--- src/rtl/cpu_sequencer.sv ---
// Multi-cycle fetch/decode/execute controller: owns the PC, fetches over req/ack,
// evaluates ARM-style condition codes and sequences ALU, data memory and writeback.
`timescale 1ns/1ps

module cpu_sequencer #(
  parameter int              PC_W     = 8,
  parameter logic [PC_W-1:0] RESET_PC = '0,
  parameter logic [3:0]      OPC_LDR  = 4'b1100,
  parameter logic [3:0]      OPC_STR  = 4'b1101,
  parameter logic [3:0]      OPC_B    = 4'b1010
) (
  input  logic            Clk,
  input  logic            Reset,
  input  logic            run,
  output logic            imem_req,
  output logic [PC_W-1:0] imem_addr,
  input  logic            imem_ack,
  input  logic [31:0]     imem_rdata,
  output logic [3:0]      cond,
  output logic [3:0]      opcode,
  output logic            s,
  output logic [3:0]      rd,
  output logic [3:0]      rs2,
  output logic [3:0]      rs1,
  output logic [4:0]      shamt,
  output logic [15:0]     imm16,
  output logic            alu_en,
  input  logic [3:0]      new_flag,
  output logic [3:0]      flags,
  output logic            dmem_req,
  output logic            dmem_we,
  input  logic            dmem_ack,
  output logic            reg_we,
  output logic [PC_W-1:0] pc,
  output logic            halted
);

  typedef enum logic [2:0] {
    S_IDLE, S_FETCH, S_DECODE, S_EXEC, S_MEM, S_WB, S_HALT
  } state_t;

  state_t          state_q, state_d, next_fetch;
  logic [PC_W-1:0] pc_q, pc_d, pc_inc, br_off;
  logic [31:0]     instr_q, instr_d;
  logic [3:0]      flags_q, flags_d;
  logic            imem_req_q, alu_en_q, dmem_req_q, dmem_we_q, reg_we_q, halted_q;
  logic            is_ls, unused_low;

  function automatic logic cond_pass(input logic [3:0] c, input logic [3:0] f);
    logic n, z, cy, v;
    {n, z, cy, v} = f;
    case (c)
      4'h0:    cond_pass = z;
      4'h1:    cond_pass = !z;
      4'h2:    cond_pass = cy;
      4'h3:    cond_pass = !cy;
      4'h4:    cond_pass = n;
      4'h5:    cond_pass = !n;
      4'h6:    cond_pass = v;
      4'h7:    cond_pass = !v;
      4'h8:    cond_pass = cy && !z;
      4'h9:    cond_pass = !cy || z;
      4'hA:    cond_pass = (n == v);
      4'hB:    cond_pass = (n != v);
      4'hC:    cond_pass = !z && (n == v);
      4'hD:    cond_pass = z || (n != v);
      4'hE:    cond_pass = 1'b1;
      default: cond_pass = 1'b0;
    endcase
  endfunction

  assign cond   = instr_q[31:28];
  assign opcode = instr_q[27:24];
  assign s      = instr_q[23];
  assign rd     = instr_q[22:19];
  assign rs2    = instr_q[18:15];
  assign rs1    = instr_q[14:11];
  assign shamt  = instr_q[10:6];
  assign imm16  = instr_q[18:3];
  assign unused_low = ^instr_q[2:0];

  assign pc_inc     = pc_q + PC_W'(1);
  // Sign-extend (or truncate) the branch offset to PC width; the add wraps naturally.
  assign br_off     = PC_W'($signed(imm16));
  assign is_ls      = (opcode == OPC_LDR) || (opcode == OPC_STR);
  assign next_fetch = run ? S_FETCH : S_IDLE;

  always_comb begin
    state_d = state_q;
    pc_d    = pc_q;
    instr_d = instr_q;
    flags_d = flags_q;
    case (state_q)
      S_IDLE: if (run) state_d = S_FETCH;
      S_FETCH: begin
        if (imem_ack) begin
          instr_d = imem_rdata;
          state_d = S_DECODE;
        end
      end
      S_DECODE: begin
        if (cond == 4'hF && opcode == 4'hF) begin
          state_d = S_HALT;
        end else if (cond_pass(cond, flags_q)) begin
          state_d = S_EXEC;
        end else begin
          pc_d    = pc_inc;
          state_d = next_fetch;
        end
      end
      S_EXEC: begin
        if (s && !is_ls && opcode != OPC_B) flags_d = new_flag;
        if (opcode == OPC_B) begin
          pc_d    = pc_inc + br_off;
          state_d = next_fetch;
        end else if (is_ls) begin
          state_d = S_MEM;
        end else begin
          state_d = S_WB;
        end
      end
      S_MEM: begin
        if (dmem_ack) begin
          if (opcode == OPC_STR) begin
            pc_d    = pc_inc;
            state_d = next_fetch;
          end else begin
            state_d = S_WB;
          end
        end
      end
      S_WB: begin
        pc_d    = pc_inc;
        state_d = next_fetch;
      end
      S_HALT:  state_d = S_HALT;
      default: state_d = S_IDLE;
    endcase
  end

  // Strobes are registered from the next state so each is high exactly in its own state.
  always_ff @(posedge Clk or posedge Reset) begin
    if (Reset) begin
      state_q    <= S_IDLE;
      pc_q       <= RESET_PC;
      instr_q    <= '0;
      flags_q    <= '0;
      imem_req_q <= 1'b0;
      alu_en_q   <= 1'b0;
      dmem_req_q <= 1'b0;
      dmem_we_q  <= 1'b0;
      reg_we_q   <= 1'b0;
      halted_q   <= 1'b0;
    end else begin
      state_q    <= state_d;
      pc_q       <= pc_d;
      instr_q    <= instr_d;
      flags_q    <= flags_d;
      imem_req_q <= (state_d == S_FETCH);
      alu_en_q   <= (state_d == S_EXEC);
      dmem_req_q <= (state_d == S_MEM);
      dmem_we_q  <= (state_d == S_MEM) && (instr_d[27:24] == OPC_STR);
      reg_we_q   <= (state_d == S_WB);
      halted_q   <= (state_d == S_HALT);
    end
  end

  assign imem_req  = imem_req_q;
  assign imem_addr = pc_q;
  assign alu_en    = alu_en_q;
  assign flags     = flags_q;
  assign dmem_req  = dmem_req_q;
  assign dmem_we   = dmem_we_q;
  assign reg_we    = reg_we_q;
  assign pc        = pc_q;
  assign halted    = halted_q;

endmodule

--- config.mk ---
export PLATFORM = asap7
export DESIGN_NAME = cpu_sequencer
export DESIGN_NICKNAME = d
export VERILOG_FILES = /design/src/rtl/cpu_sequencer.sv
export SDC_FILE = /design/constraint.sdc
export NUM_CORES = 1
export LEC_CHECK = 0
export ABC_AREA = 0
export BUFFER_PORTS_ARGS = -buffer_cell BUFx2_ASAP7_75t_R
export CAP_MARGIN = 20
export CORE_MARGIN = 1.2
export CORE_UTILIZATION = 55
export CORNER = BC
export DETAILED_ROUTE_END_ITERATION = 12
export PLACE_DENSITY = 0.81
export SETUP_SLACK_MARGIN = 50.0
export SYNTH_ARGS = -nofsm -noshare
export SYNTH_HDL_FRONTEND = slang
export SYNTH_SLANG_ARGS = --single-unit
--- constraint.sdc ---
# times in ps, capacitances in fF
create_clock -name Clk -period 675 [get_ports Clk]
set_clock_uncertainty 20 [all_clocks]
set_input_delay 101.25 -clock Clk [delete_from_list [all_inputs] [get_ports Clk]]
set_output_delay 101.25 -clock Clk [all_outputs]
set_load 1 [all_outputs]
# Word level (Yosys, flattened, before mapping)

Cells that the tools add are included.

Bits in registers: 53
Input port bits: 41
Output and inout bits: 68
Word-level logic and storage cells: 93

Add/subtract/negate cells: 2
Equality and inequality tests: 39
Muxes and demuxes: 21
Reductions and logical operators: 20

Operator list:

| cell                                                                   | number |
|---|---|
| 28-bit two-way mux                                                     | 2 |
| 4-bit equality test (second input constant)                            | 13 |
| 8-bit two-way mux                                                      | 5 |
| 8-bit one-hot mux with 4 select lines                                  | 1 |
| 3-bit one-hot mux with 7 select lines                                  | 1 |
| 3-bit equality test (second input constant)                            | 6 |
| 3-bit two-way mux                                                      | 6 |
| 4-bit by 3-bit equality test with 1-bit output (second input constant) | 4 |
| 1-bit one-hot mux with 15 select lines                                 | 1 |
| 2-bit inequality test (second input constant)                          | 5 |
| 3-bit by 2-bit equality test with 1-bit output (second input constant) | 3 |
| 8-bit by 1-bit adder with 8-bit output (second input constant)         | 1 |
| 8-bit adder                                                            | 1 |
| 4-bit by 2-bit equality test with 1-bit output (second input constant) | 2 |
| 3-bit by 1-bit equality test with 1-bit output (second input constant) | 2 |
| 1-bit logical AND                                                      | 6 |
| 6-bit AND reduction                                                    | 1 |
| 1-bit logical NOT                                                      | 5 |
| 4-bit by 1-bit equality test with 1-bit output (second input constant) | 1 |
| 4-bit logical NOT                                                      | 1 |
| 1-bit two-way mux                                                      | 4 |
| 4-bit inequality test (second input constant)                          | 1 |
| 2-bit AND reduction                                                    | 2 |
| 4-bit nonzero test                                                     | 1 |
| 5 further kinds                                                        | 7 |

# Logic depth before layout (Yosys ltp)

Gate-level depths: netlist of run 1.

Word-level depth: 10
Depth in mapped cells: 14
Mapped depth without buffers: 14

# Worst setup path after synthesis of run 1

OpenSTA, ideal clock, no wires.

Path type: register to register
Start point: register pc_q[0] (netlist: imem_addr[0])
End point: register pc_q[7] (netlist: imem_addr[7])
Library setup time: 14.7 ps
Arrival: 323.9 ps
Required time: 640.3 ps
Setup slack: 316.4 ps
Cell stages (with the launch flop): 15
Buffers on the path: 1
Period minus slack after synthesis: 358.6 ps
Path through: DFFASRHQNx1 -> BUFx6f -> XNOR2x2 -> FAx1 -> NOR2x1 -> OA21x2 -> OA21x2 -> OA21x2 -> MAJx2 -> FAx1 -> XNOR2x2 -> AND2x2 -> XNOR2x2 -> NOR2x1 -> XNOR2x2

Longest elaborated chain between the ends: 4
Elaborated cells between the ends (all ways): 8
Classes of those cells: add/sub: 2; mux: 6

Ends and longest elaborated chain:

| what                                       | RTL line      | text |
|---|---|---|
| from (decl)                                | 43            | `logic [PC_W-1:0] pc_q, pc_d, pc_inc, br_off;` |
| from (signal assigned)                     | 156           | `pc_q <= pc_d;` |
| 8-bit by 1-bit adder with 8-bit output (*) | 82            | `assign pc_inc = pc_q + PC_W'(1);` |
| 8-bit adder, or another cell as far along  | 114           | `pc_d = pc_inc + br_off;` |
| 8-bit two-way mux (on tied branches)       | 113, 102, 123 |  |
| 8-bit one-hot mux with 4 select lines (*)  | 93            | `case (state_q)` |

Mark *: on every way between the ends. The rest lies on a longest branch, timed or not. The select of a mux whose other input is x is not followed.
A chain may end at the register's enable or synchronous reset.

# Final worst setup path of run 1

Same ends and word-level chain as after synthesis.

==> results.cfg, run 1 <==
[sta]
period_needed_ps = 380
relSlewSlack = 0.469
final-max-slew-violation-count = 0
fmax_mhz = 2630
period_share = 0.563
rsz0062_at_grt = no
setup_tns_ps = 0
worstMarginPinSlew_ps = 170
hold_viol = 0
finalSetupViolCount = 0

[floorplanning]
initial_core_util = 0.577
core_um2 = 77.4
die_w_um = 11.4
die_y_um = 11.4
ios = 109
rows = 32
die-area_um2 = 130

[cells_and_area]
finalInstanceArea_um2 = 54.3
drive_gt1_frac = 0.486
nNetsFinal = 507
final_util = 0.701
n_fill_cell = 443
area_growth_pct = 21.5
diodes = 0

[setup_path]
cp_cell_sequence = XNOR2x2, FAx1, NOR2x1, OA31x2, OA21x2, OA21x2, MAJx2, FAx1, XNOR2x2, AND2x2, XNOR2x2, NOR2x1, XNOR2x2
crit_type = flop to flop
crit_arrival_ps = 389
crit_fanout = 6
cpMaxStageDelayCell = DFFASRHQNx1
critPathLaunchType = flop
path_buf_inv = 0
worstPathRequired_ps = 684
crit_family = XOR/XNOR gates
crit_top_cell = XNOR2x2
critical_path.max_stage_delay_ps = 62
cp-end-kind = flop

[drt]
wl_m2_um = 311
ant_nets = 0
vias = 3227
vias_per_cell = 6.12
wl_per_cell_um = 1.70
drc = 0
m3_length_um = 427
dr_wl_m4_um = 92
top_layer = M5
first_pass_iters = 3
drt-initial-drc-count = 89
wirelength_um = 894

[clocking]
postCtsSetupRepairBufs = 0
cts_max_path_buffers = 2
cts_tree = done
cts_num_sinks = 50
cts.clk_slew.worst_paths_ps = 32
cts_resized = 0
holdBufCountCts = 0
cts_buffers = 5
cts-root-buf = BUFx2
clkLatencyLatePin_ps = 41
htreeDepth = 2

[logic_synthesis]
ys_seq_area_frac = 0.424
syn-instance-count = 334
synth_flop_cell = DFFASRHQNx1
synth.avg_cell_area_um2 = 0.134
ys_ff_latch = 50
yosysWarnings = 1
syn_area_um2 = 44.7
ys_types = 38
async_flop_share = 1.00

[grt]
grt_pass1_wl_um = 1450
grt_max_degree = 51
grt_overflow_total = 0
grt_pass1_vias = 3123
grt_usage = 0.0829

[power]
powerDensity_mw_per_mm2 = 14800
leakage_nw = 28.8
irDropWorstVdd_v = 0.00337
finalPower_mw = 0.802

[outcome]
run_status = finished, final reports clean

[place]
routabilityCongestion = 0.544
io_buffers = 105
placed_cell_area_um2 = 53.7
hpwlAfterDp_um = 717

[min_path]
hp-class = flop to flop

[run]
maxCapViolations = 0
[cells in the final DEF, fill, tap and decap left out, types with 2 or more instances in the layout]
master         n
AND2x2        14
AND3x1        10
AO21x1         9
AO221x1        2
AO22x1         2
AOI211x1       3
AOI21x1        2
BUFx2        110
DFFASRHQNx1   50
FAx1           3
INVx1         58
INVx2          3
MAJx2          2
NAND2x1        8
NOR2x1         9
OA211x2        4
OA21x2        42
OA31x2         2
OAI21x1        3
OR2x2         30
OR3x1         17
OR4x1          4
TIEHIx1       50
XNOR2x1        3
XNOR2x2        8
XOR2x2         2
[Yosys cell counts (2+ instances only)]
library cell	instances	area share
AND2x2	14	0.027
AND3x1	10	0.020
AO21x1	9	0.018
AO221x1	2	0.0065
AO22x1	2	0.0059
AOI211x1	3	0.012
AOI21x1	2	0.0052
BUFx2	28	0.046
BUFx6f	4	0.013
DFFASRHQNx1	50	0.42
FAx1	3	0.014
INVx1	58	0.057
INVx2	3	0.0039
MAJx2	2	0.0059
NAND2x1	8	0.016
NOR2x1	9	0.018
OA211x2	4	0.010
OA21x2	42	0.096
OA31x2	2	0.0098
OAI21x1	3	0.0078
OR2x2	30	0.059
OR3x1	17	0.033
OR4x1	4	0.0091
XNOR2x1	3	0.012
XNOR2x2	8	0.029
XOR2x2	2	0.0072
[layer usage]
metal	vias up	GRT usage
M7	-	0
M6	0	0
M5	0	0.0349
M4	62	0.0308
M3	206	0.167
M2	1722	0.173
M1	1237	-
[worst paths after layout]
path	start	depth (start not counted)	slack, ps	endpoint
setup / recovery	imem_addr[0]	13	295	imem_addr[7]
min in group asynchronous	Reset	3	64	instr_q[17]
hold / removal	instr_q[22]	2	30	instr_q[22]
setup reg to reg	imem_addr[0]	13	295	imem_addr[7]
hold reg to reg	instr_q[22]	2	30	instr_q[22]
max in group asynchronous	Reset	3	536	instr_q[31]
[kinds of logic after synthesis]
logic type	after synthesis	share of synthesized area
other	1	0.000979
buffers and inverters	94	0.122
flip-flops	50	0.424
AND/OR/NAND/NOR	98	0.203
XOR/XNOR	13	0.0476
adder cells (fa/ha/maj)	5	0.0196
AO/OA/AOI/OAI	73	0.182
[final cells by class]
cell class | count | area [µm²] | area share
Sequential cell | 50 | 19.0 | 0.349
Multi-Input combinational cell | 189 | 20.2 | 0.373
Clock inverter | 1 | 0.0729 | 0.00134
Tie cell | 50 | 2.19 | 0.0403
Clock buffer | 6 | 0.539 | 0.00993
Inverter | 61 | 2.71 | 0.0499
Tap cell | 64 | 1.87 | 0.0344
Timing Repair Buffer | 106 | 7.74 | 0.143
[power by group]
group          switching (mW)  internal (mW)  total, mW  leakage [nW]
Combinational           0.236          0.272      0.508          22.4
Clock                  0.0341         0.0177     0.0518         0.419
Sequential             0.0525          0.190      0.242          5.95
Total                   0.323          0.479      0.802          28.8
[registers in the layout, summed over array words and instances, names as in the netlist, 3 cells and up]
name and count:
instr_q 29, state_q 3, imem_addr 8, flags 4
[tightest hold or removal path: stages, from the launching register on]
cell	delay (ps)
DFFASRHQNx1	42
INVx1	7
OA21x2	17
[through the flow]
stage | std cells | setup slack [ps] | hold WS (ps)
after global routing | 527 | 288 | 32.1
after global placement | 520 | 305 | 28.7
after CTS | 527 | 294 | 30.5
final | 527 | 295 | 30.4
after detailed placement | 520 | 299 | 29.0
after floorplan | 383 | 316 | 30.1
Note: power is estimated with default switching activity, not from simulation.
==> run 2, diff against run 1 <==
--- a/config.mk
+++ b/config.mk
@@ -9,10 +9,10 @@
 export BUFFER_PORTS_ARGS = -buffer_cell BUFx2_ASAP7_75t_R
 export CAP_MARGIN = 20
 export CORE_MARGIN = 1.2
-export CORE_UTILIZATION = 55
+export CORE_UTILIZATION = 48
 export CORNER = BC
 export DETAILED_ROUTE_END_ITERATION = 12
-export PLACE_DENSITY = 0.81
+export PLACE_DENSITY = 0.75
 export SETUP_SLACK_MARGIN = 50.0
 export SYNTH_ARGS = -nofsm -noshare
 export SYNTH_HDL_FRONTEND = slang
==> constraint.sdc (replaced) <==
# times in ps, capacitances in fF
create_clock -name Clk -period 340 [get_ports Clk]
set_clock_uncertainty 20 [all_clocks]
set_input_delay 51 -clock Clk [delete_from_list [all_inputs] [get_ports Clk]]
set_output_delay 51 -clock Clk [all_outputs]
set_load 1 [all_outputs]
==> results.cfg, run 2 (synthesis gave the netlist of run 1 again) <==
[setup_path]
crit_family = XOR/XNOR gates
cp-end-kind = flop
critical_path.max_stage_delay_ps = 49
crit_fanout = 3
cp.depth = 14
critPathLaunchType = flop
reg2regPathDepth = 14
path_buf_inv = 1
worstPathRequired_ps = 349
crit_top_cell = XNOR2x2
cp_cell_sequence = XNOR2x2, FAx1, BUFx3, NOR2x1, OA31x2, OA21x2, OA21x2, MAJx2, FAx1, XNOR2x2, AND2x2, XNOR2x2, NOR2x1, XNOR2x2
crit_arrival_ps = 356
crit_type = flop to flop
cpMaxStageDelayCell = DFFASRHQNx1

[sta]
hold_viol = 0
period_share = 1.02
period_needed_ps = 346
final-max-slew-violation-count = 0
rsz0062_at_grt = yes
setup_ws_ps = -6.23
worstMarginPinSlew_ps = 116
fmax_mhz = 2890
finalSetupViolCount = 1
relSlewSlack = 0.639

[place]
hpwlAfterDp_um = 726
dp_slack_ps = -4.08
io_buffers = 105
routabilityCongestion = 0.544

[power]
p_comb_frac = 0.642
irDropWorstVdd_v = 0.00786
p_sw_mw = 0.658
netSwitchingFraction = 0.393
leakage_nw = 30.0
internal_power_mw = 1.02
powerDensity_mw_per_mm2 = 30000
pwr-share-seq = 0.283
clkPwrFrac = 0.075

[clocking]
cts_tree = done
cts_num_sinks = 50
cts_buffers = 5
clkLatencyLatePin_ps = 42
cts_max_path_buffers = 2
htreeDepth = 2
cts.clk_slew.worst_paths_ps = 34
cts-root-buf = BUFx2

[grt]
grt_pass1_vias = 3334
grt_overflow_total = 0
grt_pass1_wl_um = 1510
grt_usage = 0.0771
grt_max_degree = 51

[cells_and_area]
n_fill_cell = 535
area_growth_pct = 24.9
top_register = instr_q
register_area_um2 = 19.0
multi_input_area_um2 = 20.3
nNetsFinal = 519
final_common_cell = BUFx2
largest_reg_flops = 29
drive_gt1_frac = 0.502
layout_common_cells = BUFx2, INVx1, DFFASRHQNx1, TIEHIx1, OA21x2
diodes = 0
final_util = 0.618

[floorplanning]
die_w_um = 12.0
rows = 35
initial_core_util = 0.495
core_um2 = 90.3
ios = 109
die-area_um2 = 145
die_y_um = 12.0

[min_path]
whs_path_depth = 4
hp-class = input pin to flop

[run]
maxCapViolations = 0

[drt]
first_pass_iters = 4
wl_per_cell_um = 1.67
vias = 3344
drt-initial-drc-count = 71
ant_nets = 0
vias_per_cell = 6.12
wirelength_um = 910
drc = 0

[outcome]
failed_checks = negative setup slack
run_status = finished, violations left
[run 2: changes by cell type in the layout (fill, tap and decap cells not counted)]
cell,previous run,this run
BUFx3,1,13
NAND2x1,8,7
INVx3,1,0
NAND2x2,0,1
BUFx2,110,111
BUFx12,0,1
[run 2: layout make-up]
class,count,area share
flip-flops and latches,50,0.340
well taps,70,0.0366
inverters,61,0.0486
clock buffers,8,0.0151
repair buffers,118,0.157
tie cells,50,0.0392
multi-input cells,189,0.364
[run 2: per-layer routing]
metal	vias to the layer above	wire length, µm	track usage
M1	1263	-	-
M2	1794	327	0.164
M3	230	429	0.153
M4	57	103	0.0324
M5	0	50	0.0282
M6	0	0	0
M7	-	0	0
[run 2: final timing paths]
check | slack [ps] | endpoint | start
max | -6 | imem_addr[7] | imem_addr[0]
min | 7 | instr_q[26] | imem_rdata[26]
max reg2reg | -6 | imem_addr[7] | imem_addr[0]
min reg2reg | 31 | instr_q[19] | instr_q[19]
max in group asynchronous | 253 | instr_q[29] | Reset
min in group asynchronous | 21 | instr_q[11] | Reset
[run 2: per-stage QoR]
stage / total power [mW] / cells / TNS (ps) / cell area [µm²] / hold slack, ps
floorplan: 1.35 / 383 / -16.0 / 46.8 / 30.1
global placement: 1.53 / 536 / -1.30 / 54.7 / 28.9
detailed placement: 1.55 / 536 / -4.08 / 54.7 / 29.6
CTS: 1.67 / 544 / -7.75 / 55.7 / 6.94
global route: 1.75 / 546 / -15.6 / 55.8 / 5.09
finish: 1.68 / 546 / -6.23 / 55.8 / 7.08
[run 2: power groups by stage]
stage | Sequential (mW) | Combinational [mW] | Clock (mW)
2_1_floorplan | 0.463 | 0.885 | 0
3_3_place_gp | 0.480 | 1.05 | 0
3_5_place_dp | 0.482 | 1.07 | 0
4_1_cts | 0.474 | 1.07 | 0.127
5_1_grt | 0.484 | 1.13 | 0.134
6_report | 0.474 | 1.08 | 0.126
[run 2: repair_timing]
item	CTS	global route
pin swaps	1	0
cloned	0	0
setup endpoints to repair	2	2
hold buffers	0	0
setup buffers	0	2
gates resized for setup	1	0
[run 2: tightest hold or removal path, cell delays in order]
cell and delay [ps]:
BUFx2 11, NOR2x1 7, AO21x1 11, INVx1 5
==> run 3, diff against run 2 <==
--- a/config.mk
+++ b/config.mk
@@ -7,12 +7,13 @@
 export LEC_CHECK = 0
 export ABC_AREA = 0
 export BUFFER_PORTS_ARGS = -buffer_cell BUFx2_ASAP7_75t_R
-export CAP_MARGIN = 20
 export CORE_MARGIN = 1.2
-export CORE_UTILIZATION = 48
+export CORE_UTILIZATION = 49
 export CORNER = BC
+export CTS_BUF_LIST = BUFx8_ASAP7_75t_R
+export CTS_CLUSTER_SIZE = 14
 export DETAILED_ROUTE_END_ITERATION = 12
-export PLACE_DENSITY = 0.75
+export PLACE_DENSITY = 0.76
 export SETUP_SLACK_MARGIN = 50.0
 export SYNTH_ARGS = -nofsm -noshare
 export SYNTH_HDL_FRONTEND = slang
==> results.cfg, run 3 (synthesis gave the netlist of run 1 again) <==
[outcome]
run_status = finished, violations left
failed_checks = negative setup slack

[place]
dp.cells = 531
routabilityCongestion = 0.556
io_buffers = 105
hpwlAfterDp_um = 718

[clocking]
cts_max_path_buffers = 2
cts_num_sinks = 50
cts-root-buf = BUFx8
cts.clk_slew.worst_paths_ps = 17
cts_buffers = 5
clkLatencyLatePin_ps = 39
cts_tree = done
htreeDepth = 2

[grt]
grt_usage = 0.0783
grt_pass1_wl_um = 1440
grt_pass1_vias = 3162
grt_max_degree = 51
grt_overflow_total = 0

[cells_and_area]
drive_gt1_frac = 0.499
largest_reg_flops = 29
top_register = instr_q
area_growth_pct = 25.3
nNetsFinal = 516
n_fill_cell = 512
final_common_cell = BUFx2
diodes = 0
layout.cells.non_filler = 541
layout_common_cells = BUFx2, INVx1, DFFASRHQNx1, TIEHIx1, OA21x2

[sta]
relSlewSlack = 0.624
rsz0062_at_grt = yes
finalSetupViolCount = 1
period_needed_ps = 344
setup_ws_ps = -3.65
timing.hold.ws_ps = 15.3
final-max-slew-violation-count = 0
fmax_mhz = 2910
hold_viol = 0
period_share = 1.01
worstMarginPinSlew_ps = 120

[drt]
vias_per_cell = 6.03
vias = 3261
drt-initial-drc-count = 78
wirelength_um = 900
first_pass_iters = 3
drc = 0
wl_per_cell_um = 1.66
ant_nets = 0

[setup_path]
worstPathRequired_ps = 344
crit_fanout = 3
cp-end-kind = flop
crit_arrival_ps = 348
critPathLaunchType = flop
crit_type = flop to flop

[floorplanning]
rows = 34
core_um2 = 87.2
die-area_um2 = 143
die_w_um = 11.9
initial_core_util = 0.512
ios = 109
die_y_um = 11.9

[min_path]
hp-class = input pin to flop

[power]
leakage_nw = 30.2
powerDensity_mw_per_mm2 = 30500
irDropWorstVdd_v = 0.00766

[run]
maxCapViolations = 0
## run 3: worst max-delay path, stage by stage, from the launching register on
cell,delay (ps)
DFFASRHQNx1,45
XNOR2x2,30
FAx1,29
NOR2x1,18
OA31x2,22
OA21x2,18
OA21x2,17
MAJx2,21
FAx1,17
XNOR2x2,25
AND2x2,14
XNOR2x2,25
NOR2x1,8
XNOR2x2,21
## run 3: per-stage QoR
step                utilization  power [mW]  cell area, µm²  setup WS [ps]  TNS [ps]
finish                    0.642        1.71            56.0          -3.65     -3.65
global placement          0.624        1.52            54.4          -1.64     -1.64
CTS                       0.640        1.71            55.8          -9.15     -9.15
floorplan                     -        1.35            46.8          -16.0     -16.0
global route              0.642        1.78            56.0          -13.5     -13.5
detailed placement        0.624        1.53            54.4          -7.79     -7.79
## run 3: area by class of cell
cell class,count,area (µm²),area share
repair buffers,115,8.53,0.152
well taps,68,1.98,0.0354
tie cells,50,2.19,0.0391
clock buffers,7,1.22,0.0219
multi-input cells,189,20.3,0.363
flip-flops and latches,50,19.0,0.339
inverters,61,2.71,0.0484
clock inverters,1,0.102,0.00182
## run 3: routing by layer
metal	part of all wire	wire length, µm	global-route usage	vias up
M5	0.060	54	0.0254	0
M2	0.35	314	0.160	1774
M7	0	0	0	-
M4	0.12	111	0.0438	54
M1	-	-	-	1256
M3	0.47	420	0.156	177
M6	0	0	0	0
## run 3: power breakdown
group	switching, mW	leakage, nW	internal (mW)
Sequential	0.0981	5.95	0.378
Combinational	0.484	23.1	0.574
Clock	0.0770	1.15	0.0956
Total	0.659	30.2	1.05
## run 3: path summary, 6_finish.rpt
path / slack (ps) / cells after the start / startpoint / endpoint
max in group asynchronous: 247 / 3 / Reset / state_q[2]
hold / removal: 15 / 3 / imem_rdata[30] / instr_q[30]
hold reg to reg: 30 / 2 / instr_q[21] / instr_q[21]
setup / recovery: -4 / 13 / imem_addr[1] / imem_addr[7]
setup reg to reg: -4 / 13 / imem_addr[1] / imem_addr[7]
min in group asynchronous: 22 / 3 / Reset / instr_q[12]
## run 3: repair_timing
item | in CTS | in global routing
hold buffers | 0 | 0
setup buffers | 1 | 1
setup endpoints to repair | 2 | 2
pin swaps | 3 | 3
resized for setup | 0 | 1
